==> src/rtl/multicycle_control_fsm.sv <==
// Multi-cycle control sequencer for the MIPS datapath. One decoded instruction is in flight at a time.
// The FSM steps through IDLE, DECODE, EXEC, MEM, FP and WB and drives the datapath strobes for each state.
module multicycle_control_fsm #(
  parameter int FP_LATENCY  = 4,
  parameter int MEM_TIMEOUT = 16
) (
  input  logic        clk,
  input  logic        rst,
  input  logic        instr_valid,
  output logic        instr_ready,
  input  logic [5:0]  opcode,
  input  logic [4:0]  fmt,
  input  logic [5:0]  funct,
  input  logic        mem_ready,
  output logic        ir_write,
  output logic        pc_write,
  output logic        reg_dst,
  output logic        alu_src,
  output logic        mem_to_reg,
  output logic        reg_write,
  output logic        mem_read,
  output logic        mem_write,
  output logic        branch,
  output logic        branch_ne,
  output logic        jump,
  output logic [1:0]  alu_op,
  output logic [1:0]  imm_op,
  output logic        fp_reg_write,
  output logic        fp_reg_read,
  output logic        fp_operation,
  output logic        move_fp_to_cpu,
  output logic        move_cpu_to_fp,
  output logic        illegal_op,
  output logic        mem_error,
  output logic [19:0] dbg_o
);

  // Handshake: an instruction is accepted on a rising edge when instr_valid and instr_ready are both 1.
  // instr_ready is 1 only in S_IDLE outside reset. Instruction fields are sampled only on that edge.
  typedef enum logic [2:0] {
    S_IDLE   = 3'd0,
    S_DECODE = 3'd1,
    S_EXEC   = 3'd2,
    S_MEM    = 3'd3,
    S_FP     = 3'd4,
    S_WB     = 3'd5
  } state_e;

  localparam int CNT_MAX = (MEM_TIMEOUT > FP_LATENCY) ? MEM_TIMEOUT : FP_LATENCY;
  localparam int CW      = $clog2(CNT_MAX + 1);
  localparam logic [CW-1:0] MEM_LAST = CW'(MEM_TIMEOUT - 1);
  localparam logic [CW-1:0] FP_LAST  = CW'(FP_LATENCY - 1);

  localparam logic [5:0] OP_R    = 6'b000000;
  localparam logic [5:0] OP_J    = 6'b000010;
  localparam logic [5:0] OP_BEQ  = 6'b000100;
  localparam logic [5:0] OP_BNE  = 6'b000101;
  localparam logic [5:0] OP_ADDI = 6'b001000;
  localparam logic [5:0] OP_ANDI = 6'b001100;
  localparam logic [5:0] OP_ORI  = 6'b001101;
  localparam logic [5:0] OP_XORI = 6'b001110;
  localparam logic [5:0] OP_LUI  = 6'b001111;
  localparam logic [5:0] OP_CP1  = 6'b010001;
  localparam logic [5:0] OP_LW   = 6'b100011;
  localparam logic [5:0] OP_SW   = 6'b101011;
  localparam logic [5:0] OP_LWC1 = 6'b110001;
  localparam logic [5:0] OP_SWC1 = 6'b111001;

  state_e        state_q, state_d;
  logic [CW-1:0] cnt_q, cnt_d;
  logic [5:0]    op_q;
  logic [4:0]    fmt_q;
  logic [5:0]    funct_q;
  logic          accept;

  logic is_r, is_lw, is_sw, is_lwc1, is_swc1, is_beq, is_bne, is_j;
  logic is_addi, is_andi, is_ori, is_xori, is_lui, is_cp1;
  logic is_mfc1, is_mtc1, is_fpop, is_load, is_store, is_mem, is_imm, is_logic, is_branch;
  logic supported;
  logic [1:0] imm_sel;

  assign is_r      = (op_q == OP_R);
  assign is_lw     = (op_q == OP_LW);
  assign is_sw     = (op_q == OP_SW);
  assign is_lwc1   = (op_q == OP_LWC1);
  assign is_swc1   = (op_q == OP_SWC1);
  assign is_beq    = (op_q == OP_BEQ);
  assign is_bne    = (op_q == OP_BNE);
  assign is_j      = (op_q == OP_J);
  assign is_addi   = (op_q == OP_ADDI);
  assign is_andi   = (op_q == OP_ANDI);
  assign is_ori    = (op_q == OP_ORI);
  assign is_xori   = (op_q == OP_XORI);
  assign is_lui    = (op_q == OP_LUI);
  assign is_cp1    = (op_q == OP_CP1);
  assign is_mfc1   = is_cp1 && (fmt_q == 5'b00000);
  assign is_mtc1   = is_cp1 && (fmt_q == 5'b00100);
  assign is_fpop   = is_cp1 && !is_mfc1 && !is_mtc1;
  assign is_load   = is_lw || is_lwc1;
  assign is_store  = is_sw || is_swc1;
  assign is_mem    = is_load || is_store;
  assign is_logic  = is_andi || is_ori || is_xori || is_lui;
  assign is_imm    = is_addi || is_logic;
  assign is_branch = is_beq || is_bne;
  assign supported = is_r || is_mem || is_branch || is_j || is_imm;

  always_comb begin
    imm_sel = 2'b00;
    if (is_ori)  imm_sel = 2'b01;
    if (is_xori) imm_sel = 2'b10;
    if (is_lui)  imm_sel = 2'b11;
  end

  always_ff @(posedge clk) begin
    if (rst) begin
      state_q <= S_IDLE;
      cnt_q   <= '0;
      op_q    <= '0;
      fmt_q   <= '0;
      funct_q <= '0;
    end else begin
      state_q <= state_d;
      cnt_q   <= cnt_d;
      if (accept) begin
        op_q    <= opcode;
        fmt_q   <= fmt;
        funct_q <= funct;
      end
    end
  end

  // The counter restarts on every state change, so it only ever counts dwell time in S_MEM or S_FP.
  always_comb begin
    cnt_d = '0;
    if (!rst && (state_d == state_q) && (state_q == S_MEM || state_q == S_FP))
      cnt_d = cnt_q + CW'(1);
  end

  always_comb begin
    state_d        = state_q;
    accept         = 1'b0;
    instr_ready    = 1'b0;
    ir_write       = 1'b0;
    pc_write       = 1'b0;
    reg_dst        = 1'b0;
    alu_src        = 1'b0;
    mem_to_reg     = 1'b0;
    reg_write      = 1'b0;
    mem_read       = 1'b0;
    mem_write      = 1'b0;
    branch         = 1'b0;
    branch_ne      = 1'b0;
    jump           = 1'b0;
    alu_op         = 2'b00;
    imm_op         = 2'b00;
    fp_reg_write   = 1'b0;
    fp_reg_read    = 1'b0;
    fp_operation   = 1'b0;
    move_fp_to_cpu = 1'b0;
    move_cpu_to_fp = 1'b0;
    illegal_op     = 1'b0;
    mem_error      = 1'b0;
    if (!rst) begin
      case (state_q)
        S_IDLE: begin
          instr_ready = 1'b1;
          if (instr_valid) begin
            accept   = 1'b1;
            ir_write = 1'b1;
            state_d  = S_DECODE;
          end
        end
        S_DECODE: begin
          if (supported)                state_d = S_EXEC;
          else if (is_mfc1 || is_mtc1)  state_d = S_WB;
          else if (is_fpop)             state_d = S_FP;
          else begin
            illegal_op = 1'b1;
            pc_write   = 1'b1;
            state_d    = S_IDLE;
          end
        end
        S_EXEC: begin
          alu_src = is_imm || is_mem;
          if (is_r)          alu_op = 2'b10;
          else if (is_branch) alu_op = 2'b01;
          else if (is_logic)  alu_op = 2'b11;
          if (is_logic) imm_op = imm_sel;
          branch    = is_branch;
          branch_ne = is_bne;
          jump      = is_j;
          if (is_j || is_branch) begin
            pc_write = 1'b1;
            state_d  = S_IDLE;
          end else if (is_mem) state_d = S_MEM;
          else                 state_d = S_WB;
        end
        S_MEM: begin
          mem_read    = is_load;
          mem_write   = is_store;
          fp_reg_read = is_swc1;
          // A completion on the final allowed cycle still counts as success.
          if (mem_ready) begin
            if (is_load) state_d = S_WB;
            else begin
              pc_write = 1'b1;
              state_d  = S_IDLE;
            end
          end else if (cnt_q == MEM_LAST) begin
            mem_error = 1'b1;
            state_d   = S_IDLE;
          end
        end
        S_FP: begin
          fp_operation = 1'b1;
          fp_reg_read  = 1'b1;
          if (cnt_q == FP_LAST) state_d = S_WB;
        end
        S_WB: begin
          pc_write = 1'b1;
          state_d  = S_IDLE;
          if (is_r) begin
            reg_dst   = 1'b1;
            reg_write = 1'b1;
          end else if (is_imm) begin
            reg_write = 1'b1;
          end else if (is_lw) begin
            mem_to_reg = 1'b1;
            reg_write  = 1'b1;
          end else if (is_lwc1 || is_fpop) begin
            fp_reg_write = 1'b1;
          end else if (is_mfc1) begin
            reg_write      = 1'b1;
            move_fp_to_cpu = 1'b1;
          end else if (is_mtc1) begin
            fp_reg_write   = 1'b1;
            move_cpu_to_fp = 1'b1;
          end
        end
        default: state_d = S_IDLE;
      endcase
    end
  end

  assign dbg_o = rst ? 20'd0 : {state_q, op_q, fmt_q, funct_q};

endmodule

==> config.mk <==
export PLATFORM = asap7
export DESIGN_NAME = multicycle_control_fsm
export DESIGN_NICKNAME = d
export VERILOG_FILES = /design/src/rtl/multicycle_control_fsm.sv
export SDC_FILE = /design/constraint.sdc
export NUM_CORES = 1
export LEC_CHECK = 0
export BUFFER_PORTS_ARGS = -buffer_cell BUFx2_ASAP7_75t_R
export CAP_MARGIN = 25
export CORE_MARGIN = 1
export CORE_UTILIZATION = 30
export CORNER = BC
export DETAILED_ROUTE_END_ITERATION = 10
export GPL_ROUTABILITY_DRIVEN = 0
export HOLD_SLACK_MARGIN = 2.0
export PLACE_DENSITY_LB_ADDON = 0.25
export SYNTH_ARGS = -nofsm -noshare
export SYNTH_HDL_FRONTEND = slang
export SYNTH_SLANG_ARGS = --single-unit
export TNS_END_PERCENT = 1
==> constraint.sdc <==
# times in ps, capacitances in fF
create_clock -name clk -period 300 [get_ports clk]
set_clock_uncertainty 10 [all_clocks]
set_input_delay 60 -clock clk [delete_from_list [all_inputs] [get_ports clk]]
set_output_delay 60 -clock clk [all_outputs]
set_load 5 [all_outputs]
==> metrics.cfg <==
[clocking]
htreeDepth=1
cts_num_sinks=25
root_buffer=BUFx2
clock_latency_ps=40
clockBufferDepth=2
postCtsHoldBufs=0
cts_tree=built
cts_buffers=3
clk_pin_slew_worst_paths_ps=37

[sta]
fin_crit_ps=294
fin_crit_sh_pct=97.9
hold_viol=0
max_slew.worst_pin.slew_ps=56.9
final-max-slew-violation-count=0
max_slew_margin_pct=82.2
max_freq_mhz=3400
rsz0062_at_grt=true
fin_ws_ps=6.27
setup_violations=0

[final_layout]
nets=312
synthToLayoutAreaGrowth_pct=30.4
diodes=0
final_layout_size_suffix_gt1_share_pct=41.0
fin_area_sq_um=32.2

[grt]
grt_usage_pct=6.15
grt_pass1_vias=2067
grt_overflow_total=0
grt_max_degree=19
grt_pass1_wl_um=987

[detailed_routing]
drtAntennaViolNets=0
m3RoutedLength_um=287
drt-initial-drc-count=40
wl_m2_um=241
vias=2300
drt_pass1_iterations=2
drt_wl_total_um=627
m4_length_um=79
routed_via_density=6.46
drc=0
wire_per_inst_um=1.76

[worst_setup_path]
cp.arrival_ps=224
ff2ff_setup_slack_ps=89
cp-endpoint=fp_reg_write
startpoint_type=flip-flop
end_kind=output port
worstSetupPathType=reg2out
required_ps=230
r2r_start=op_q[2]$_SDFFE_PP0P_
cp-startpoint=op_q[0]$_SDFFE_PP0P_
crit_fanout=5
reg2reg_to=state_q[2]$_SDFF_PP0_
r2r_cells=8

[yosys]
synth_area_per_cell_sq_um=0.111
synth_area_sq_um=24.7
ys_types=27
synth_cells=222
yosysWarnings=1
synth_nets=243
ys_seq_area_share_pct=29.5
ys_ff_latch=25

[power]
irDropWorstVdd_uv=3050
power_mw=0.353
leakagePower_nw=21.8
p_per_area_nw_per_um2=11000

[placed_design]
pre_cts_slack_ps=24.8
dpl_cell_area_sq_um=30.8
dp.final_hpwl_um=493
port_buffers=63

[status]
status=completed

[floorplan]
die_x_um=11.1
boundaryPins=64
dieHeight_um=11.1
start_util_pct=30.7
die_area_sq_um=123
rows=33
core_sq_um=80.4

[flow_run]
drv_cap=0

[worst_hold_path]
hold_path_class=in2reg

per-layer routing:
layer	global-route usage [%]	up-vias	part of all wire [%]
M1	-	910	-
M2	14.3	1213	38
M3	11.1	149	46
M4	3.42	28	13
M5	1.40	0	3.0
M6	0	0	0
M7	0	-	0
logic make-up (layout without fill, tap and decap cells):
family                    Yosys count  in the layout  synth area share [%]
and+or+nand+nor                   113            113                  41.7
AOI/OAI and AO/OA                  45             45                  17.8
buffers and inverters              36            104                  9.03
DFF                                25             25                  29.5
xor gates and xnor gates            3              3                  1.95
state kept, by name, indices dropped and copies added, names as in the netlist:
signal	count
cnt_q	5
fmt_q	5
funct_q	6
op_q	6
state_q	3
worst max-delay path, cell delays in order (launching register included):
cell and delay (ps):
DFFHQNx2 57, BUFx6f 19, AND3x1 11, OA21x2 16
AO21x1 15, AND2x2 16, NOR2x1 11, AND3x1 20
BUFx3 17
what timing repair did:
| item | CTS | global route |
|---|---|---|
| resized for setup | 2 | 10 |
| setup buffers | 3 | 4 |
| pin swaps | 0 | 2 |
| gates cloned | 0 | 0 |
| endpoints found under the setup margin | 2 | 5 |
cells in the mapped netlist:
cell / n / share of area (%)
BUFx2: 13 / 3.8
OR4x1: 1 / 0.41
AO21x1: 28 / 9.9
NOR2x1: 27 / 9.6
INVx1: 18 / 3.2
OA211x2: 3 / 1.4
AND4x1: 12 / 5.0
AOI211x1: 1 / 0.71
OR3x1: 5 / 1.8
NAND3x1: 1 / 0.65
DFFHQNx1: 25 / 30
OAI21x1: 3 / 1.4
AND4x2: 1 / 0.47
OR3x2: 1 / 0.41
XNOR2x2: 1 / 0.65
XOR2x2: 2 / 1.3
AND5x1: 2 / 0.94
OA21x2: 7 / 2.9
AO32x1: 2 / 0.94
BUFx6f: 1 / 0.59
AND3x1: 45 / 16
NAND2x1: 3 / 1.1
OR2x2: 2 / 0.71
AOI21x1: 1 / 0.47
BUFx3: 4 / 1.4
AND2x2: 11 / 3.9
OR5x1: 2 / 0.94
layout by cell type (no fill, tap or decap):
master	instances
OA211x2	3
NAND2x1	3
AO21x1	28
NAND3x1	1
OR3x1	5
AND3x1	45
AOI21x1	1
NOR2x1	26
INVx1	18
AO32x1	2
BUFx3	19
BUFx2	62
INVx6	1
NOR2x2	1
XOR2x2	2
AND2x2	10
XNOR2x2	1
OR5x1	2
OAI21x1	3
DFFHQNx1	21
OR4x1	1
OR3x2	1
OA21x2	7
AND5x1	2
OR2x2	2
AND4x1	12
BUFx4f	1
AOI211x1	1
AND2x4	1
BUFx6f	3
AND4x2	1
DFFHQNx2	4
metrics by stage:
step | setup TNS [ps] | hold slack (ps) | instances | utilization (%)
floorplan | 0 | 37.2 | 222 | -
global placement | 0 | 35.8 | 345 | 38.4
detailed placement | 0 | 35.7 | 345 | 38.4
CTS | 0 | 22.0 | 352 | 39.2
global route | -1.83 | 22.8 | 356 | 40.1
finish | 0 | 22.4 | 356 | 40.1
how the worst min path moves through the flow:
| stage | from | endpoint | depth (start not counted) | slack, ps |
|---|---|---|---|---|
| after detailed placement | funct_q[3]$_SDFFE_PP0P_ | funct_q[3]$_SDFFE_PP0P_ | 2 | 36 |
| after global routing | mem_ready | state_q[2]$_SDFF_PP0_ | 2 | 23 |
| after floorplan | cnt_q[3]$_SDFF_PP0_ | cnt_q[3]$_SDFF_PP0_ | 2 | 37 |
| after CTS | mem_ready | state_q[2]$_SDFF_PP0_ | 2 | 22 |
| final | mem_ready | state_q[2]$_SDFF_PP0_ | 2 | 22 |
| after global placement | funct_q[4]$_SDFFE_PP0P_ | funct_q[4]$_SDFFE_PP0P_ | 2 | 36 |
layout make-up:
type	count	area, sq um
Multi-Input combinational cell	161	15.3
Clock buffer	3	0.219
Fill cell	461	48.1
Inverter	18	0.787
Sequential cell	25	7.35
Timing Repair Buffer	82	6.52
Tap cell	66	1.92
Clock inverter	1	0.117
power by group:
part	switching [mW]	leakage (nW)	total (mW)	internal (mW)
clock	0.0451	0.228	0.0625	0.0174
combinational	0.0759	17.4	0.141	0.0648
sequential	0.00862	4.24	0.150	0.141
Note: power is estimated with default switching activity, not from simulation.
